[src/rtl/control_pkg.sv]
// Shared decode constants: opcodes, R-type funcs, ALU/extension encodings, control word type.
// Latency: none (definitions only).
// Backpressure: not applicable.
package control_pkg;

  // Primary opcodes (instruction bits [31:26])
  localparam logic [5:0] OP_RTYPE = 6'b000000;
  localparam logic [5:0] OP_ORI   = 6'b001101;
  localparam logic [5:0] OP_LW    = 6'b100011;
  localparam logic [5:0] OP_SW    = 6'b101011;
  localparam logic [5:0] OP_BEQ   = 6'b000100;
  localparam logic [5:0] OP_LUI   = 6'b001111;

  // R-type function codes (instruction bits [5:0])
  localparam logic [5:0] FUNC_NOP  = 6'b000000;
  localparam logic [5:0] FUNC_ADDU = 6'b100001;
  localparam logic [5:0] FUNC_SUBU = 6'b100011;

  // ALU operation encodings; 2'b11 is reserved and never produced
  localparam logic [1:0] ALU_ADD = 2'b00;
  localparam logic [1:0] ALU_SUB = 2'b01;
  localparam logic [1:0] ALU_OR  = 2'b10;

  // Immediate extension encodings; 2'b11 is reserved and never produced
  localparam logic [1:0] EXT_ZERO = 2'b00;
  localparam logic [1:0] EXT_SIGN = 2'b01;
  localparam logic [1:0] EXT_LUI  = 2'b10;

  // Full control word as carried from decode to the output register
  typedef struct packed {
    logic [1:0] aluop;
    logic       ifbeq;
    logic       memwrite;
    logic [1:0] extop;
    logic       regwrite;
    logic       memtoreg;
    logic       alusrc;
    logic       regdst;
    logic       illegal;
  } ctrl_t;

  localparam ctrl_t CTRL_ZERO = '0;

endpackage

[src/rtl/control_decode.sv]
// Combinational instruction decode: op/func to the next control word.
// Latency: zero cycles (pure combinational).
// Backpressure: none; output follows inputs continuously.
module control_decode
  import control_pkg::*;
(
  input  logic [5:0] op_i,
  input  logic [5:0] func_i,
  output ctrl_t      ctrl_d_o
);

  // Decode table; anything unrecognised yields an all-zero word with only illegal set,
  // so no state-changing enable can fire for an unsupported encoding.
  always_comb begin
    ctrl_d_o = CTRL_ZERO;
    unique case (op_i)
      OP_RTYPE: begin
        // func only matters for R-type
        unique case (func_i)
          FUNC_ADDU: begin
            ctrl_d_o.regdst   = 1'b1;
            ctrl_d_o.regwrite = 1'b1;
            ctrl_d_o.aluop    = ALU_ADD;
          end
          FUNC_SUBU: begin
            ctrl_d_o.regdst   = 1'b1;
            ctrl_d_o.regwrite = 1'b1;
            ctrl_d_o.aluop    = ALU_SUB;
          end
          FUNC_NOP: begin
            ctrl_d_o = CTRL_ZERO;
          end
          default: begin
            ctrl_d_o.illegal = 1'b1;
          end
        endcase
      end
      OP_ORI: begin
        ctrl_d_o.regwrite = 1'b1;
        ctrl_d_o.alusrc   = 1'b1;
        ctrl_d_o.extop    = EXT_ZERO;
        ctrl_d_o.aluop    = ALU_OR;
      end
      OP_LW: begin
        ctrl_d_o.regwrite = 1'b1;
        ctrl_d_o.alusrc   = 1'b1;
        ctrl_d_o.memtoreg = 1'b1;
        ctrl_d_o.extop    = EXT_SIGN;
        ctrl_d_o.aluop    = ALU_ADD;
      end
      OP_SW: begin
        ctrl_d_o.memwrite = 1'b1;
        ctrl_d_o.alusrc   = 1'b1;
        ctrl_d_o.extop    = EXT_SIGN;
        ctrl_d_o.aluop    = ALU_ADD;
      end
      OP_BEQ: begin
        ctrl_d_o.ifbeq = 1'b1;
        ctrl_d_o.extop = EXT_SIGN;
        ctrl_d_o.aluop = ALU_SUB;
      end
      OP_LUI: begin
        ctrl_d_o.regwrite = 1'b1;
        ctrl_d_o.alusrc   = 1'b1;
        ctrl_d_o.extop    = EXT_LUI;
        ctrl_d_o.aluop    = ALU_OR;
      end
      default: begin
        ctrl_d_o.illegal = 1'b1;
      end
    endcase
  end

endmodule

[src/rtl/control.sv]
// Main control unit: registered decode of op/func into datapath control signals.
// Latency: one clk cycle from op/func to outputs; reset clears outputs asynchronously.
// Backpressure: none; a new instruction is accepted every cycle.
module control
  import control_pkg::*;
(
  input  logic       clk,
  input  logic       rst_n,
  input  logic [5:0] op,
  input  logic [5:0] func,
  output logic [1:0] aluop,
  output logic       ifbeq,
  output logic       memwrite,
  output logic [1:0] extop,
  output logic       regwrite,
  output logic       memtoreg,
  output logic       alusrc,
  output logic       regdst,
  output logic       illegal
);

  ctrl_t ctrl_d;
  ctrl_t ctrl_q;

  control_decode u_decode (
    .op_i     (op),
    .func_i   (func),
    .ctrl_d_o (ctrl_d)
  );

  // Output register; reset forces every output (including illegal) low immediately
  always_ff @(posedge clk or negedge rst_n) begin
    if (!rst_n) begin
      ctrl_q <= CTRL_ZERO;
    end else begin
      ctrl_q <= ctrl_d;
    end
  end

  assign aluop    = ctrl_q.aluop;
  assign ifbeq    = ctrl_q.ifbeq;
  assign memwrite = ctrl_q.memwrite;
  assign extop    = ctrl_q.extop;
  assign regwrite = ctrl_q.regwrite;
  assign memtoreg = ctrl_q.memtoreg;
  assign alusrc   = ctrl_q.alusrc;
  assign regdst   = ctrl_q.regdst;
  assign illegal  = ctrl_q.illegal;

endmodule

[config.mk]
export PLATFORM = ihp-sg13g2
export DESIGN_NAME = control
export DESIGN_NICKNAME = d
export VERILOG_FILES = /design/src/rtl/control_pkg.sv /design/src/rtl/control_decode.sv /design/src/rtl/control.sv
export SDC_FILE = /design/constraint.sdc
export NUM_CORES = 1
export LEC_CHECK = 0
export BUFFER_PORTS_ARGS = -buffer_cell sg13g2_buf_4
export CAP_MARGIN = 40
export CORE_AREA = 20 20 83 86
export DETAILED_ROUTE_END_ITERATION = 10
export DIE_AREA = 0 0 103 106
export PLACE_DENSITY = 0.47
export SYNTH_ARGS = -nofsm -noshare
export SYNTH_HDL_FRONTEND = slang
export SYNTH_SLANG_ARGS = --single-unit
[constraint.sdc]
create_clock -name clk -period 0.8 [get_ports clk]
set_clock_uncertainty 0.1 [all_clocks]
set_input_delay 0.04 -clock clk [delete_from_list [all_inputs] [get_ports clk]]
set_output_delay 0.04 -clock clk [all_outputs]
set_load 0.03 [all_outputs]
[ihp-sg13g2_excerpts/config.mk]
# Some lines of ihp-sg13g2/config.mk
# The design's config.mk overrides what is set with ?=.
export DONT_USE_CELLS += \
sg13g2_lgcp_1 \
sg13g2_sighold \
sg13g2_slgcp_1 \
sg13g2_dfrbp_2
export CORE_MARGIN ?= 17.5
export PLACE_DENSITY ?= 0.65
export MIN_ROUTING_LAYER    ?= Metal2
export MAX_ROUTING_LAYER    ?= Metal5
[ihp-sg13g2_excerpts/tech.lef]
# Some lines of ihp-sg13g2/lef/sg13g2_tech.lef
LAYER Metal2
  TYPE ROUTING ;
  DIRECTION VERTICAL ;
  PITCH 0.48 ;
  WIDTH 0.20 ;
END Metal2
LAYER Metal3
  TYPE ROUTING ;
  DIRECTION HORIZONTAL ;
  PITCH 0.42 ;
  WIDTH 0.20 ;
END Metal3
LAYER Metal4
  TYPE ROUTING ;
  DIRECTION VERTICAL ;
  PITCH 0.48 ;
  WIDTH 0.20 ;
END Metal4
LAYER Metal5
  TYPE ROUTING ;
  DIRECTION HORIZONTAL ;
  PITCH 0.42 ;
  WIDTH 0.20 ;
END Metal5
# Some lines of ihp-sg13g2/lef/sg13g2_stdcell.lef
SITE CoreSite
  CLASS CORE ;
  SIZE 0.48 BY 3.78 ;
END CoreSite
[ihp-sg13g2_excerpts/setRC.tcl]
# Some lines of ihp-sg13g2/setRC.tcl
# kohm/um and pF/um, for estimates until the routed wires are extracted.
set_layer_rc -layer Metal2 -resistance 2.53519E-03 -capacitance 1.69121E-04
set_layer_rc -layer Metal3 -resistance 1.54329E-03 -capacitance 1.82832E-04
set_layer_rc -layer Metal4 -resistance 6.31424E-04 -capacitance 1.66454E-04
set_layer_rc -layer Metal5 -resistance 6.84051E-04 -capacitance 8.57431E-05
set_wire_rc -signal -resistance 2.07259E-03 -capacitance 1.73072E-04
set_wire_rc -clock -resistance 2.48603E-03 -capacitance 1.44812E-04
[ihp-sg13g2_excerpts/cells.lib]
/* Parts of the Liberty data used for synthesis and timing (excerpt, values as in the source). It
   holds, for a selection of cell families, the type with the most total area after synthesis (run
   1). Some cells of the worst setup path after layout (run 1) are included. Some of that path's
   arcs have their delay table, with only the index points near the path's slews and loads. Further
   tables are examples, with their first few index points only. Everything else is left out. */
/* ihp-sg13g2/lib/sg13g2_stdcell_typ_1p20V_25C.lib */
library (sg13g2_stdcell_typ_1p20V_25C) {
  delay_model : table_lookup;
  capacitive_load_unit (1,pf);
  leakage_power_unit : "1pW";
  time_unit : "1ns";
  voltage_unit : "1V";
  nom_temperature : 25;
  nom_voltage : 1.2;
  operating_conditions (sg13g2_stdcell_typ_1p20V_25C) {
    process : 1;
    temperature : 25;
    voltage : 1.2;
  }
  power_lut_template (POWER_7x7ds1) {
    variable_1 : input_transition_time;
    variable_2 : total_output_net_capacitance;
  }
  lu_table_template (TIMING_DELAY_7x7ds1) {
    variable_1 : input_net_transition;
    variable_2 : total_output_net_capacitance;
  }
  power_lut_template (passive_POWER_7x1ds1) {
    variable_1 : input_transition_time;
  }
  cell (sg13g2_a21oi_1) {
    area : 9.072;
    cell_leakage_power : 114.477;
    pin (Y) {
      direction : "output";
      function : "!((A1*A2)+B1)";
      timing () {
        related_pin : "A2";
        timing_sense : negative_unate;
        timing_type : combinational;
        cell_rise (TIMING_DELAY_7x7ds1) {
          index_1 ("0.0186, 0.0966");
          index_2 ("0.001, 0.0234");
          values ( \
            "0.0549455, 0.186451", \
            "0.0831245, 0.219637" \
          );
        }
      }
      internal_power () {
        related_pin : "B1";
        rise_power (POWER_7x7ds1) {
          index_1 ("0.0186, 0.0966");
          index_2 ("0.001, 0.0234");
          values ( \
            "0.00220478, 0.00264468", \
            "0.00214634, 0.00240001" \
          );
        }
      }
    }
    pin (A1) {
      direction : "input";
      capacitance : 0.00301392;
      rise_capacitance : 0.00298592;
      fall_capacitance : 0.00304192;
    }
    pin (A2) {
      direction : "input";
      capacitance : 0.00304949;
      rise_capacitance : 0.00309582;
      fall_capacitance : 0.00300316;
    }
    pin (B1) {
      direction : "input";
      capacitance : 0.00287829;
      rise_capacitance : 0.0029488;
      fall_capacitance : 0.00280779;
    }
  }
  cell (sg13g2_buf_4) {
    area : 14.5152;
    pin (X) {
      direction : "output";
      function : "A";
      timing () {
        related_pin : "A";
        timing_sense : positive_unate;
        timing_type : combinational;
        cell_rise (TIMING_DELAY_7x7ds1) {
          index_1 ("0.0186, 0.0966, 0.174");
          index_2 ("0.001, 0.0936");
          values ( \
            "0.0708627, 0.146472", \
            "0.112562, 0.189354", \
            "0.142069, 0.221334" \
          );
        }
      }
    }
    pin (A) {
      direction : "input";
      capacitance : 0.00370215;
      rise_capacitance : 0.0038592;
      fall_capacitance : 0.00354511;
    }
  }
  cell (sg13g2_dfrbpq_1) {
    area : 48.9888;
    cell_leakage_power : 510.516;
    pin (Q) {
      direction : "output";
      function : "IQ";
    }
    pin (CLK) {
      direction : "input";
      capacitance : 0.00276968;
      rise_capacitance : 0.00296935;
      fall_capacitance : 0.00253673;
      internal_power () {
        rise_power (passive_POWER_7x1ds1) {
          index_1 ("0.0186, 0.0966, 0.174");
          values ( \
            "0.0110468, 0.0106605, 0.0106869" \
          );
        }
      }
    }
    pin (D) {
      direction : "input";
      capacitance : 0.00141962;
      rise_capacitance : 0.00140953;
      fall_capacitance : 0.00142972;
    }
    pin (RESET_B) {
      direction : "input";
      capacitance : 0.00508666;
      rise_capacitance : 0.00509659;
      fall_capacitance : 0.00507838;
    }
    ff (IQ,IQN) {
      clear : "RESET_B'";
      clocked_on : "CLK";
      next_state : "D";
    }
  }
  cell (sg13g2_dlygate4sd3_1) {
    area : 16.3296;
    pin (X) {
      direction : "output";
      function : "A";
      timing () {
        related_pin : "A";
        timing_sense : positive_unate;
        timing_type : combinational;
        cell_rise (TIMING_DELAY_7x7ds1) {
          index_1 ("0.0186, 0.0966");
          index_2 ("0.001, 0.0234");
          values ( \
            "0.345051, 0.422955", \
            "0.385669, 0.463611" \
          );
        }
      }
    }
    pin (A) {
      direction : "input";
      capacitance : 0.00150175;
      rise_capacitance : 0.00148316;
      fall_capacitance : 0.00152035;
    }
  }
  cell (sg13g2_nand4_1) {
    area : 10.8864;
    pin (Y) {
      direction : "output";
      function : "!(A*B*C*D)";
      timing () {
        related_pin : "C";
        timing_sense : negative_unate;
        timing_type : combinational;
        cell_fall (TIMING_DELAY_7x7ds1) {
          index_1 ("0.0186, 0.0966, 0.174");
          index_2 ("0.001, 0.0234, 0.039");
          values ( \
            "0.0791897, 0.257114, 0.379621", \
            "0.10484, 0.287102, 0.410026", \
            "0.122763, 0.31317, 0.436788" \
          );
        }
      }
    }
    pin (A) {
      direction : "input";
      capacitance : 0.00287103;
      rise_capacitance : 0.00290247;
      fall_capacitance : 0.00283958;
    }
    pin (B) {
      direction : "input";
      capacitance : 0.00301034;
      rise_capacitance : 0.00310698;
      fall_capacitance : 0.00291369;
    }
    pin (C) {
      direction : "input";
      capacitance : 0.00302907;
      rise_capacitance : 0.00313842;
      fall_capacitance : 0.00291972;
    }
    pin (D) {
      direction : "input";
      capacitance : 0.00299934;
      rise_capacitance : 0.00312127;
      fall_capacitance : 0.00287742;
    }
  }
  cell (sg13g2_nor3_2) {
    area : 16.3296;
    cell_leakage_power : 185.71;
    pin (Y) {
      direction : "output";
      function : "!(A+B+C)";
    }
    pin (A) {
      direction : "input";
      capacitance : 0.00575969;
      rise_capacitance : 0.00569391;
      fall_capacitance : 0.00582547;
    }
    pin (B) {
      direction : "input";
      capacitance : 0.0057518;
      rise_capacitance : 0.00575015;
      fall_capacitance : 0.00575344;
    }
    pin (C) {
      direction : "input";
      capacitance : 0.00557185;
      rise_capacitance : 0.00574315;
      fall_capacitance : 0.00540054;
    }
  }
}
== Cells and area after synthesis (run 1), for the excerpt's cell types ==
{| class="wikitable"
|+ Cells by type
! cell !! number !! area of all instances (sq um)
|-
| dfrbpq_1 || 11 || 538.9
|-
| a21oi_1 || 4 || 36.3
|-
| nor3_2 || 2 || 32.7
|-
| nand4_1 || 1 || 10.9
|-
| other types (13) || 23 || 210.5
|-
| all cells || 41 || 829.2
|}

== Cell delays on the worst setup path of the routed design (run 1) ==
Loads are pin plus wire capacitance. Wire resistance can move a delay away from a plain table lookup.

* Path type: input to register
* Input arrival: 0.0400 ns

{| class="wikitable"
|+ Arc by arc
! cell !! pins !! transitions !! input wire delay (ns) !! input slew (ns) !! fanout !! load capacitance (pF) !! cell delay (ns)
|-
| buf_4 || A -> X || rise -> rise || 0.0000 || 0.0001 || 3 || 0.0107 || 0.0688
|-
| dlygate4sd3_1 || A -> X || rise -> rise || 0.0001 || 0.0271 || 2 || 0.0085 || 0.3754
|-
| nand4_1 || C -> Y || rise -> fall || 0.0001 || 0.0539 || 1 || 0.0037 || 0.1124
|-
| a21oi_1 || A2 -> Y || fall -> rise || 0.0000 || 0.0880 || 1 || 0.0034 || 0.0945
|}

* Arrival time: 0.6915 ns
* Required time: 0.7366 ns
* Setup slack: 0.0451 ns

==> reports/summary.log, run 1 <==
INFO  global_route   grt_overflow_total=0
INFO  outcome        outcome=finished clean
INFO  final_layout   layout.cells.non_filler=83
INFO  clock_tree     cts.reportedPaths.clkPinSlew=0.06ns
INFO  logic_synthesis postSynthRegisterBits=11
INFO  logic_synthesis synth_area_per_cell=20.22um^2
INFO  sta            grt_setup_unrepaired=no
INFO  power_and_ir_drop intPower=889.5uW
INFO  clock_tree     count_of_buffers_added_by_post_cts_timing_repair_for_setup=0
INFO  logic_synthesis netlist_instances=41
INFO  placed_design  detailed_place.area=1245um^2
INFO  sta            period_share=0.9436
INFO  clock_tree     cts.sinks=11
INFO  floorplan      ioPinCount=25
INFO  logic_synthesis yosys_warnings=1
INFO  setup_path     timing.critical_path.cells=buf_4 -> dlygate4sd3_1 -> nand4_1 -> a21oi_1
INFO  route          antenna_left=0
INFO  clock_tree     clock_tree.htree_level_count=1
INFO  sta            finalCriticalPeriod=0.7549ns
INFO  route          via_count_of_the_routed_design=405
INFO  placed_design  routabilityCongestion=0.5175
INFO  floorplan      die_width=103um
INFO  global_route   maximum_number_of_pins_on_one_net_before_global_route_repair=9
INFO  final_layout   post-route-cell-area=1359um^2
INFO  floorplan      initial_cell_density_of_the_core=0.2197
INFO  setup_path     critical-path-top-delay-family=buffers and inverters
INFO  power_and_ir_drop p_sw_frac=0.1428
INFO  placed_design  place.detailed.instances=74
INFO  placed_design  dpl.hpwl=1512um
INFO  logic_synthesis synth_fp_nets=55
INFO  setup_path     timing.setup.critical_path_class=input pin to flip-flop
INFO  power_and_ir_drop power_density=763.7nW/um^2
INFO  run            timing.max_cap.violations=0
INFO  power_and_ir_drop leakage=159.4nW
INFO  global_route   grt_use_metal2=0.05609
INFO  clock_tree     ctsResizeCount=0
INFO  setup_path     critical_path.max_fanout=3
INFO  final_layout   syn2layout_area_growth=63.90%
INFO  logic_synthesis synth.yosys.seq_area_share=0.6499
INFO  setup_path     crit_path_start_kind=input pin
INFO  floorplan      n_tap_cell=0
INFO  power_and_ir_drop ir_drop=1.576mV
INFO  sta            final_max_slew_viol_count=0
INFO  power_and_ir_drop switching_power=148.2uW
INFO  setup_path     worst_path_max_delay_cell=dlygate4sd3_1
INFO  power_and_ir_drop post_layout_power=1.038mW
INFO  power_and_ir_drop p_clk_frac=0.173
INFO  route          drt_iter0_markers=13
INFO  power_and_ir_drop power.share.sequential=0.718
INFO  route          drt_drc_violations_left=0
INFO  final_layout   fraction_of_layout_cells_with_a_size_suffix_above_1=0.3614
INFO  final_layout   insertedDiodeCount=0
INFO  sta            max_fanout_violation_count=0
INFO  sta            aggregate_negative_setup_slack=0ns
INFO  sta            worst-slew-pin-transition=0.1223ns
INFO  route          final_wl=1774um
INFO  floorplan      area_enclosed_by_the_die_boundary=10920um^2
INFO  sta            finalSetupViolCount=0
INFO  global_route   groute.usage.overall=0.02408
INFO  worst_hold_path min-delay-path-class=input pin to flip-flop
INFO  global_route   first_global_vias=456
INFO  route          avgViaCountPerCell=4.880
INFO  route          average_wire_length_per_cell_after_detail_routing=21.37um
INFO  clock_tree     numCtsBuffers=3
INFO  floorplan      floorplan.core_area=3774um^2
INFO  logic_synthesis ys_types=17
INFO  global_route   antenna_found_initial=0
INFO  clock_tree     clockBufferDepth=2
INFO  sta            final_critical_path_setup_slack=0.04514ns
INFO  sta            slew-limit-headroom=0.9512
INFO  final_layout   final_net_count=98
INFO  setup_path     cp.required=0.74ns
INFO  logic_synthesis syn_area=829.2um^2
INFO  placed_design  post-place-ws=-0.02210ns
INFO  floorplan      die_height=106um
INFO  clock_tree     cts-hold-fix-buffers=5
INFO  global_route   grt.metal3_usage=0.04213
INFO  floorplan      fp-row-count=16
INFO  global_route   globalRoute.busiestLayer=Metal2
INFO  sta            max_freq=1325MHz
INFO  placed_design  io_buffers=24
INFO  global_route   gr-usage-metal4=0
INFO  clock_tree     clk_root_buffer_cell=buf_2
INFO  power_and_ir_drop p_comb_frac=0.108
INFO  setup_path     critical_path_buf_inv_count=2
INFO  route          drtPass1Iterations=2
INFO  sta            count_of_endpoints_failing_hold_in_the_final_timing_report=0
INFO  clock_tree     tritoncts=built
INFO  setup_path     cp_data_arrival_time=0.69ns
INFO  setup_path     critical_path.endpoint_type=flip-flop
INFO  setup_path     delay_of_the_slowest_cell_on_the_worst_path=0.38ns
INFO  global_route   global_route_wire_length_before_repair=2750um
[state kept, by name, indices dropped and copies added, names as in the netlist]
name,count
aluop,2
extop,2
alusrc,1
ifbeq,1
illegal,1
memtoreg,1
memwrite,1
regdst,1
regwrite,1
[cell usage in the layout, fill, tap and decap left out, types with 3 or more instances in the layout]
cell type / instances
a21oi_1: 4
buf_1: 8
buf_2: 4
buf_4: 24
dfrbpq_1: 11
dlygate4sd3_1: 5
inv_1: 3
nand2b_1: 3
nor2_1: 3
[through the flow]
stage	utilization	hold slack (ns)
finish	0.3601	0.002227
global route	0.3601	-0.001494
CTS	0.3601	0.005047
detailed placement	0.3298	0.09265
global placement	0.3298	0.08821
floorplan	-	-0.007283
[cell type report]
class / instances / area, um^2
clock buffer: 3 / 27.22
clock inverter: 1 / 5.443
fill: 250 / 2415
inverter: 2 / 10.89
multi-input combinational: 28 / 279.4
sequential: 11 / 538.9
timing repair buffer: 38 / 497.1
[path summary, 6_finish.rpt]
kind | start | to | cells after the start
worst min-delay path | op[2] | ifbeq$_DFF_PN0_ | 3
worst max-delay path | op[1] | extop[0]$_DFF_PN0_ | 4
max in group asynchronous | rst_n | ifbeq$_DFF_PN0_ | 3
min in group asynchronous | rst_n | extop[0]$_DFF_PN0_ | 2
[logic make-up after synthesis]
group                  after synthesis  share of synthesized area
and+or+nand+nor                     22                     0.2713
DFF                                 11                     0.6499
AOI/OAI and AO/OA                    6                    0.06565
buffers and inverters                2                    0.01313
[synth_stat cells]
cell | instances | area share
nor2b_1 | 1 | 0.011
and4_1 | 1 | 0.018
and2_1 | 2 | 0.022
nor3_2 | 2 | 0.039
or2_1 | 1 | 0.011
inv_1 | 2 | 0.013
a21oi_1 | 4 | 0.044
nor2_1 | 3 | 0.026
dfrbpq_1 | 11 | 0.65
nand4_1 | 1 | 0.013
o21ai_1 | 2 | 0.022
nand3_1 | 2 | 0.022
nand2b_1 | 3 | 0.033
nand3b_1 | 1 | 0.015
nor3_1 | 2 | 0.022
or3_1 | 2 | 0.031
nand2_1 | 1 | 0.0088
[tightest hold or removal path: stages]
cell and delay [ns]:
buf_4 0.06, inv_1 0.08, nor2_1 0.06
[per-layer routing]
metal | share of wire | vias up | wire length, um
Metal1 | - | 235 | -
Metal2 | 0.50 | 170 | 890
Metal3 | 0.50 | 0 | 884
Metal4 | 0 | 0 | 0
Metal5 | 0 | - | 0
[power by group through the flow]
| stage | combinational (mW) | clock [mW] | sequential [mW] |
|---|---|---|---|
| after floorplan | 0.0200 | 0 | 0.767 |
| after global placement | 0.0995 | 0 | 0.758 |
| after detailed placement | 0.0992 | 0 | 0.758 |
| after CTS | 0.114 | 0.186 | 0.745 |
| after global routing | 0.122 | 0.205 | 0.744 |
| final | 0.113 | 0.180 | 0.746 |
(Power assumes the default switching activity.)
==> run 2: changes to the inputs <==
--- a/config.mk
+++ b/config.mk
@@ -8,9 +8,12 @@
 export BUFFER_PORTS_ARGS = -buffer_cell sg13g2_buf_4
 export CAP_MARGIN = 40
 export CORE_AREA = 20 20 83 86
+export CTS_BUF_LIST = sg13g2_buf_8
 export DETAILED_ROUTE_END_ITERATION = 10
 export DIE_AREA = 0 0 103 106
 export PLACE_DENSITY = 0.47
+export REMOVE_ABC_BUFFERS = 1
+export SETUP_SLACK_MARGIN = 0.15
 export SYNTH_ARGS = -nofsm -noshare
 export SYNTH_HDL_FRONTEND = slang
 export SYNTH_SLANG_ARGS = --single-unit
==> run 2 against run 1 <==
Largest power group unchanged. Hold slack worse by 0.039 ns. The run now ends with hold timing unresolved. Fmax is 14% higher. Routed wire length hardly changed. Largest cell class unchanged. Non-clock buffer count is 2 lower. Final area is 2.0% higher. Die area stayed put.
==> reports/summary.log, run 2 (synthesis gave the netlist of run 1 again) <==
INFO  floorplan      initial_cell_density_of_the_core=0.2197 [unchanged]
INFO  global_route   first_global_vias=448 [was 456]
INFO  global_route   maximum_number_of_pins_on_one_net_before_global_route_repair=9 [unchanged]
INFO  placed_design  io_buffers=24 [unchanged]
INFO  sta            finalHoldWorstSlack=-0.03714ns [was 0.002227 ns]
INFO  run            timing.max_cap.violations=0 [unchanged]
INFO  floorplan      n_tap_cell=0 [unchanged]
INFO  sta            finalCriticalPeriod=0.6603ns [was 0.7549 ns]
INFO  power_and_ir_drop leakage=159.1nW [was 159.4 nW]
INFO  placed_design  dpl.hpwl=1512um [unchanged]
INFO  setup_path     critical_path.endpoint_type=flip-flop [unchanged]
INFO  setup_path     critical_path.max_fanout=2 [was 3]
INFO  clock_tree     tritoncts=built [unchanged]
INFO  clock_tree     numCtsBuffers=3 [unchanged]
INFO  floorplan      ioPinCount=25 [unchanged]
INFO  floorplan      die_height=106um [unchanged]
INFO  route          via_count_of_the_routed_design=402 [was 405]
INFO  sta            max_freq=1515MHz [was 1325 MHz]
INFO  clock_tree     cts-hold-fix-buffers=1 [was 5]
INFO  clock_tree     cts.sinks=11 [unchanged]
INFO  route          final_wl=1773um [was 1774 um]
INFO  final_layout   final_net_count=96 [was 98]
INFO  route          drtPass1Iterations=2 [unchanged]
INFO  clock_tree     clock_tree.htree_level_count=1 [unchanged]
INFO  final_layout   insertedDiodeCount=0 [unchanged]
INFO  setup_path     timing.critical_path.cells=buf_16 -> or3_1 -> nor3_2 -> and4_1 -> or2_1 [was buf_4 -> dlygate4sd3_1 -> nand4_1 -> a21oi_1]
INFO  global_route   grt_overflow_total=0 [unchanged]
INFO  sta            count_of_endpoints_failing_hold_in_the_final_timing_report=2 [was 0]
INFO  sta            slew-limit-headroom=0.9514 [was 0.9512]
INFO  sta            worst-slew-pin-transition=0.1219ns [was 0.1223 ns]
INFO  setup_path     cp.required=0.71ns [was 0.74 ns]
INFO  route          drt_iter0_markers=7 [was 13]
INFO  setup_path     cp_data_arrival_time=0.57ns [was 0.69 ns]
INFO  final_layout   syn2layout_area_growth=67.18% [was 63.90%]
INFO  setup_path     timing.setup.critical_path_class=input pin to flip-flop [unchanged]
INFO  placed_design  routabilityCongestion=0.5175 [unchanged]
INFO  final_layout   fin_util=0.3673 [was 0.3601]
INFO  setup_path     delay_of_the_slowest_cell_on_the_worst_path=0.16ns [was 0.38 ns]
INFO  sta            final_max_slew_viol_count=0 [unchanged]
INFO  clock_tree     clk_root_buffer_cell=buf_8 [was buf_2]
INFO  sta            period_share=0.8253 [was 0.9436]
INFO  final_layout   fraction_of_layout_cells_with_a_size_suffix_above_1=0.3827 [was 0.3614]
INFO  power_and_ir_drop power_density=911.2nW/um^2 [was 763.7 nW/um^2]
INFO  global_route   groute.usage.overall=0.02408 [unchanged]
INFO  route          drt_drc_violations_left=0 [unchanged]
INFO  floorplan      area_enclosed_by_the_die_boundary=10920um^2 [unchanged]
INFO  setup_path     worst_path_max_delay_cell=or3_1 [was dlygate4sd3_1]
INFO  route          avgViaCountPerCell=4.963 [was 4.880]
INFO  sta            grt_setup_unrepaired=yes [was no]
INFO  final_layout   multiInputGateArea=283.0um^2 [was 279.4 um^2]
INFO  worst_hold_path min-delay-path-class=input pin to flip-flop [unchanged]
INFO  outcome        outcome=finished with violations [was finished clean]
INFO  setup_path     crit_path_start_kind=input pin [unchanged]
INFO  route          average_wire_length_per_cell_after_detail_routing=21.89um [was 21.37 um]
INFO  sta            max_fanout_violation_count=0 [unchanged]
INFO  clock_tree     clockBufferDepth=2 [unchanged]
INFO  floorplan      die_width=103um [unchanged]
INFO  route          antenna_left=0 [unchanged]
INFO  final_layout   regArea=538.9um^2 [unchanged]
INFO  floorplan      fp-row-count=16 [unchanged]
INFO  power_and_ir_drop ir_drop=1.587mV [was 1.576 mV]
INFO  final_layout   final_common_cell=buf_4 [unchanged]
INFO  final_layout   fillerInstances=247 [was 250]
INFO  global_route   antenna_found_initial=0 [unchanged]
INFO  sta            finalSetupViolCount=0 [unchanged]
INFO  power_and_ir_drop post_layout_power=1.263mW [was 1.038 mW]
INFO  global_route   global_route_wire_length_before_repair=2736um [was 2750 um]
INFO  floorplan      floorplan.core_area=3774um^2 [unchanged]
INFO  final_layout   commonest_cells_after_routing_fill_and_taps_aside=23 x buf_4, 11 x dfrbpq_1, 10 x buf_1, 4 x a21oi_1 [was 24 x buf_4, 11 x dfrbpq_1, 8 x buf_1, 5 x dlygate4sd3_1]
INFO  outcome        failing_checks=hold timing
INFO  clock_tree     cts.reportedPaths.clkPinSlew=0.02ns [was 0.06 ns]
==> run 2: changes by cell type in the layout (fill, tap and decap cells not counted) <==
cell,previous run,this run
buf_16,0,1
buf_2,4,1
dlygate4sd3_1,5,1
buf_1,8,10
buf_4,24,23
nand2_2,0,1
nand2_1,1,0
buf_8,0,3
==> run 2: routing by layer <==
layer / wire length (um) / global-route usage / vias to the layer above
Metal1: - / - / 233
Metal2: 892 / 0.05609 / 169
Metal3: 880 / 0.04213 / 0
Metal4: 0 / 0 / 0
Metal5: 0 / 0 / -
==> run 2: path summary, 6_finish.rpt <==
path                       start  cells after the start  slack [ns]                  to
worst min-delay path       op[4]                      2       -0.04  extop[0]$_DFF_PN0_
min in group asynchronous  rst_n                      2        0.14   illegal$_DFF_PN0_
max in group asynchronous  rst_n                      2        0.17  aluop[1]$_DFF_PN0_
worst max-delay path       op[1]                      5        0.14  regwrite$_DFF_PN0_
==> run 2: power breakdown <==
group,internal (mW),switching [mW],total (mW)
Sequential,0.750,0.00178,0.752
Clock,0.279,0.122,0.401
Combinational,0.0649,0.0450,0.110
Total,1.09,0.168,1.26
==> run 2: critical path: cells and delay by family <==
kind / cells / cell delay [ns]
simple gates: 4 / 0.47
buf+inv: 1 / 0.06
==> run 2: metrics by stage <==
stage | hold slack, ns | cells | TNS (ns) | instance area (um^2) | setup slack, ns
global placement | 0.08821 | 74 | -0.02571 | 1245 | -0.02571
detailed placement | 0.09265 | 74 | -0.02790 | 1245 | -0.02210
global route | -0.03398 | 81 | 0 | 1386 | 0.08000
CTS | -0.03725 | 81 | 0 | 1383 | 0.1297
finish | -0.03714 | 81 | 0 | 1386 | 0.1397
floorplan | -0.007283 | 41 | 0 | 829.2 | 0.05712
==> run 2: what timing repair did <==
| item | 4_1_cts | 5_1_grt |
|---|---|---|
| pin swaps | 1 | 1 |
| setup buffers | 2 | 0 |
| hold endpoints to repair | 4 | 1 |
| setup endpoints to repair | 4 | 7 |
| resized for setup | 2 | 1 |
==> run 2: area by class of cell <==
cell class | count | share of cell area
clock buffer | 3 | 0.05105
timing repair buffer | 36 | 0.3442
multi-input combinational | 28 | 0.2042
clock inverter | 1 | 0.003927
inverter | 2 | 0.007853
sequential | 11 | 0.3887
==> run 3: changes to the inputs <==
--- a/config.mk
+++ b/config.mk
@@ -11,7 +11,7 @@
 export CTS_BUF_LIST = sg13g2_buf_8
 export DETAILED_ROUTE_END_ITERATION = 10
 export DIE_AREA = 0 0 103 106
-export PLACE_DENSITY = 0.47
+export PLACE_DENSITY = 0.45
 export REMOVE_ABC_BUFFERS = 1
 export SETUP_SLACK_MARGIN = 0.15
 export SYNTH_ARGS = -nofsm -noshare
==> run 3 against run 2 <==
The flow still finishes with violations (hold timing). Highest routed layer unchanged. Clock power about the same. Core utilization is 1.2 points higher. Final area up 3.1%. Non-clock buffer count is 2 higher. Global-route usage increased by 0.096 points. Flip-flop and latch count stayed put. Count of clock-buffer cells in the layout unchanged. Die area unchanged. Cell count increased by 2.5%.
==> reports/summary.log, run 3 (synthesis gave the netlist of run 1 again) <==
INFO  outcome        outcome=finished with violations [unchanged]
INFO  outcome        failing_checks=hold timing [unchanged]
INFO  sta            finalSetupViolCount=0 [unchanged]
INFO  setup_path     delay_of_the_slowest_cell_on_the_worst_path=0.16ns [about the same]
INFO  sta            worst-slew-pin-transition=0.1291ns [was 0.1219 ns]
INFO  final_layout   final_common_cell=buf_4 [unchanged]
INFO  clock_tree     numCtsBuffers=3 [unchanged]
INFO  floorplan      die_height=106um [unchanged]
INFO  setup_path     worst_path_max_delay_cell=or3_1 [unchanged]
INFO  setup_path     critical_path.endpoint_type=flip-flop [unchanged]
INFO  final_layout   fraction_of_layout_cells_with_a_size_suffix_above_1=0.3735 [was 0.3827]
INFO  final_layout   final_net_count=98 [was 96]
INFO  power_and_ir_drop switching_power=171.4uW [was 168.4 uW]
INFO  global_route   grt_overflow_total=0 [unchanged]
INFO  clock_tree     clk_root_buffer_cell=buf_8 [unchanged]
INFO  sta            final_critical_path_setup_slack=0.1416ns [was 0.1397 ns]
INFO  clock_tree     cts.reportedPaths.clkPinSlew=0.02ns [about the same]
INFO  setup_path     cp_data_arrival_time=0.55ns [was 0.57 ns]
INFO  floorplan      ioPinCount=25 [unchanged]
INFO  floorplan      floorplan.core_area=3774um^2 [unchanged]
INFO  power_and_ir_drop p_comb_frac=0.092 [was 0.087]
INFO  placed_design  place.detailed.instances=74 [unchanged]
INFO  final_layout   syn2layout_area_growth=72.43% [was 67.18%]
INFO  floorplan      die_width=103um [unchanged]
INFO  clock_tree     tritoncts=built [unchanged]
INFO  power_and_ir_drop ir_drop=4.543mV [was 1.587 mV]
INFO  floorplan      initial_cell_density_of_the_core=0.2197 [unchanged]
INFO  final_layout   insertedDiodeCount=0 [unchanged]
INFO  power_and_ir_drop power.share.sequential=0.591 [was 0.595]
INFO  clock_tree     clockBufferDepth=2 [unchanged]
INFO  sta            max_fanout_violation_count=0 [unchanged]
INFO  setup_path     critical_path.max_fanout=4 [was 2]
INFO  global_route   groute.usage.overall=0.02505 [was 0.02408]
INFO  placed_design  io_buffers=24 [unchanged]
INFO  route          drtPass1Iterations=2 [unchanged]
INFO  sta            period_share=0.8230 [was 0.8253]
INFO  global_route   antenna_found_initial=0 [unchanged]
INFO  final_layout   commonest_cells_after_routing_fill_and_taps_aside=23 x buf_4, 11 x dfrbpq_1, 9 x buf_1, 4 x dlygate4sd3_1 [was 23 x buf_4, 11 x dfrbpq_1, 10 x buf_1, 4 x a21oi_1]
INFO  power_and_ir_drop power_density=890.5nW/um^2 [was 911.2 nW/um^2]
INFO  route          average_wire_length_per_cell_after_detail_routing=21.55um [was 21.89 um]
INFO  clock_tree     clock_tree.htree_level_count=1 [unchanged]
INFO  sta            max_freq=1519MHz [was 1515 MHz]
INFO  route          final_wl=1789um [was 1773 um]
INFO  route          drt_iter0_markers=19 [was 7]
INFO  placed_design  post-place-ws=-0.01757ns [was -0.02210 ns]
INFO  global_route   global_route_wire_length_before_repair=2772um [was 2736 um]
INFO  run            timing.max_cap.violations=0 [unchanged]
INFO  sta            count_of_endpoints_failing_hold_in_the_final_timing_report=1 [was 2]
INFO  route          antenna_left=0 [unchanged]
INFO  setup_path     timing.setup.critical_path_class=input pin to flip-flop [unchanged]
INFO  power_and_ir_drop leakage=157.1nW [was 159.1 nW]
INFO  power_and_ir_drop p_clk_frac=0.317 [was 0.318]
INFO  route          via_count_of_the_routed_design=398 [was 402]
INFO  setup_path     timing.critical_path.cells=buf_16 -> or3_1 -> nor3_2 -> buf_1 -> nand3_1 -> o21ai_1 [was buf_16 -> or3_1 -> nor3_2 -> and4_1 -> or2_1]
INFO  sta            final_max_slew_viol_count=0 [unchanged]
INFO  placed_design  routabilityCongestion=0.5293 [was 0.5175]
INFO  global_route   maximum_number_of_pins_on_one_net_before_global_route_repair=9 [unchanged]
INFO  sta            grt_setup_unrepaired=yes [unchanged]
INFO  placed_design  dpl.hpwl=1504um [was 1512 um]
INFO  setup_path     cp.required=0.69ns [was 0.71 ns]
INFO  clock_tree     cts.sinks=11 [unchanged]
INFO  final_layout   layout.cells.non_filler=83 [was 81]
INFO  floorplan      n_tap_cell=0 [unchanged]
INFO  worst_hold_path min-delay-path-class=input pin to flip-flop [unchanged]
INFO  route          avgViaCountPerCell=4.795 [was 4.963]
INFO  sta            finalHoldWorstSlack=-0.005592ns [was -0.03714 ns]
INFO  power_and_ir_drop intPower=1.102mW [was 1.095 mW]
INFO  floorplan      fp-row-count=16 [unchanged]
INFO  sta            finalCriticalPeriod=0.6584ns [was 0.6603 ns]
INFO  sta            slew-limit-headroom=0.9485 [was 0.9514]
INFO  power_and_ir_drop p_sw_frac=0.1346 [was 0.1333]
INFO  clock_tree     cts-hold-fix-buffers=4 [was 1]
INFO  setup_path     crit_path_start_kind=input pin [unchanged]
INFO  floorplan      area_enclosed_by_the_die_boundary=10920um^2 [unchanged]
INFO  route          drt_drc_violations_left=0 [unchanged]
INFO  global_route   first_global_vias=459 [was 448]
==> run 3: area by class of cell <==
cell class | count | area [um^2]
inverter | 2 | 10.89
fill | 247 | 2344
clock inverter | 1 | 5.443
sequential | 11 | 538.9
timing repair buffer | 38 | 518.9
clock buffer | 3 | 70.76
multi-input combinational | 28 | 284.9
==> run 3: final timing paths <==
check,start,endpoint,slack (ns),depth (start not counted)
max in group asynchronous,rst_n,aluop[0]$_DFF_PN0_,0.19,2
min in group asynchronous,rst_n,memtoreg$_DFF_PN0_,0.15,2
worst max-delay path,op[1],illegal$_DFF_PN0_,0.14,6
worst min-delay path,func[1],aluop[0]$_DFF_PN0_,-0.006,3
==> run 3: power by group through the flow <==
stage                     Sequential (mW)  Combinational (mW)  Clock (mW)
after global placement              0.758              0.0995           0
after global routing                0.752               0.127       0.428
after CTS                           0.752               0.118       0.412
after detailed placement            0.758              0.0995           0
after floorplan                     0.767              0.0200           0
final                               0.752               0.118       0.404
==> run 3: what timing repair did <==
| action | 4_1_cts | 5_1_grt |
|---|---|---|
| pin swaps | 1 | 0 |
| setup buffers | 1 | 0 |
| gates resized for setup | 2 | 1 |
| endpoints found under the setup margin | 2 | 5 |
| endpoints found under the hold margin | 4 | 1 |
==> run 3: per-layer routing <==
metal | track usage | vias up | routed length [um]
Metal3 | 0.04542 | 0 | 954
Metal4 | 0 | 0 | 0
Metal1 | - | 238 | -
Metal5 | 0 | - | 0
Metal2 | 0.05609 | 160 | 834
==> run 3: through the flow <==
step / setup TNS [ns] / total power, mW / hold WS (ns) / util / cell area [um^2]
4_1_cts: 0 / 1.282 / -0.006304 / 0.3774 / 1424
6_report: 0 / 1.273 / -0.005592 / 0.3788 / 1430
5_1_grt: 0 / 1.307 / -0.007194 / 0.3788 / 1430
3_3_place_gp: -0.02086 / 0.8574 / 0.08956 / 0.3298 / 1245
3_5_place_dp: -0.02878 / 0.8573 / 0.08757 / 0.3298 / 1245
2_1_floorplan: 0 / 0.7866 / -0.007283 / - / 829.2
==> run 3: critical path, delay by kind of cell <==
| family | cells | cell delay, ns |
|---|---|---|
| buffers and inverters | 2 | 0.15 |
| AO/OA/AOI/OAI | 1 | 0.05 |
| AND/OR/NAND/NOR | 3 | 0.32 |
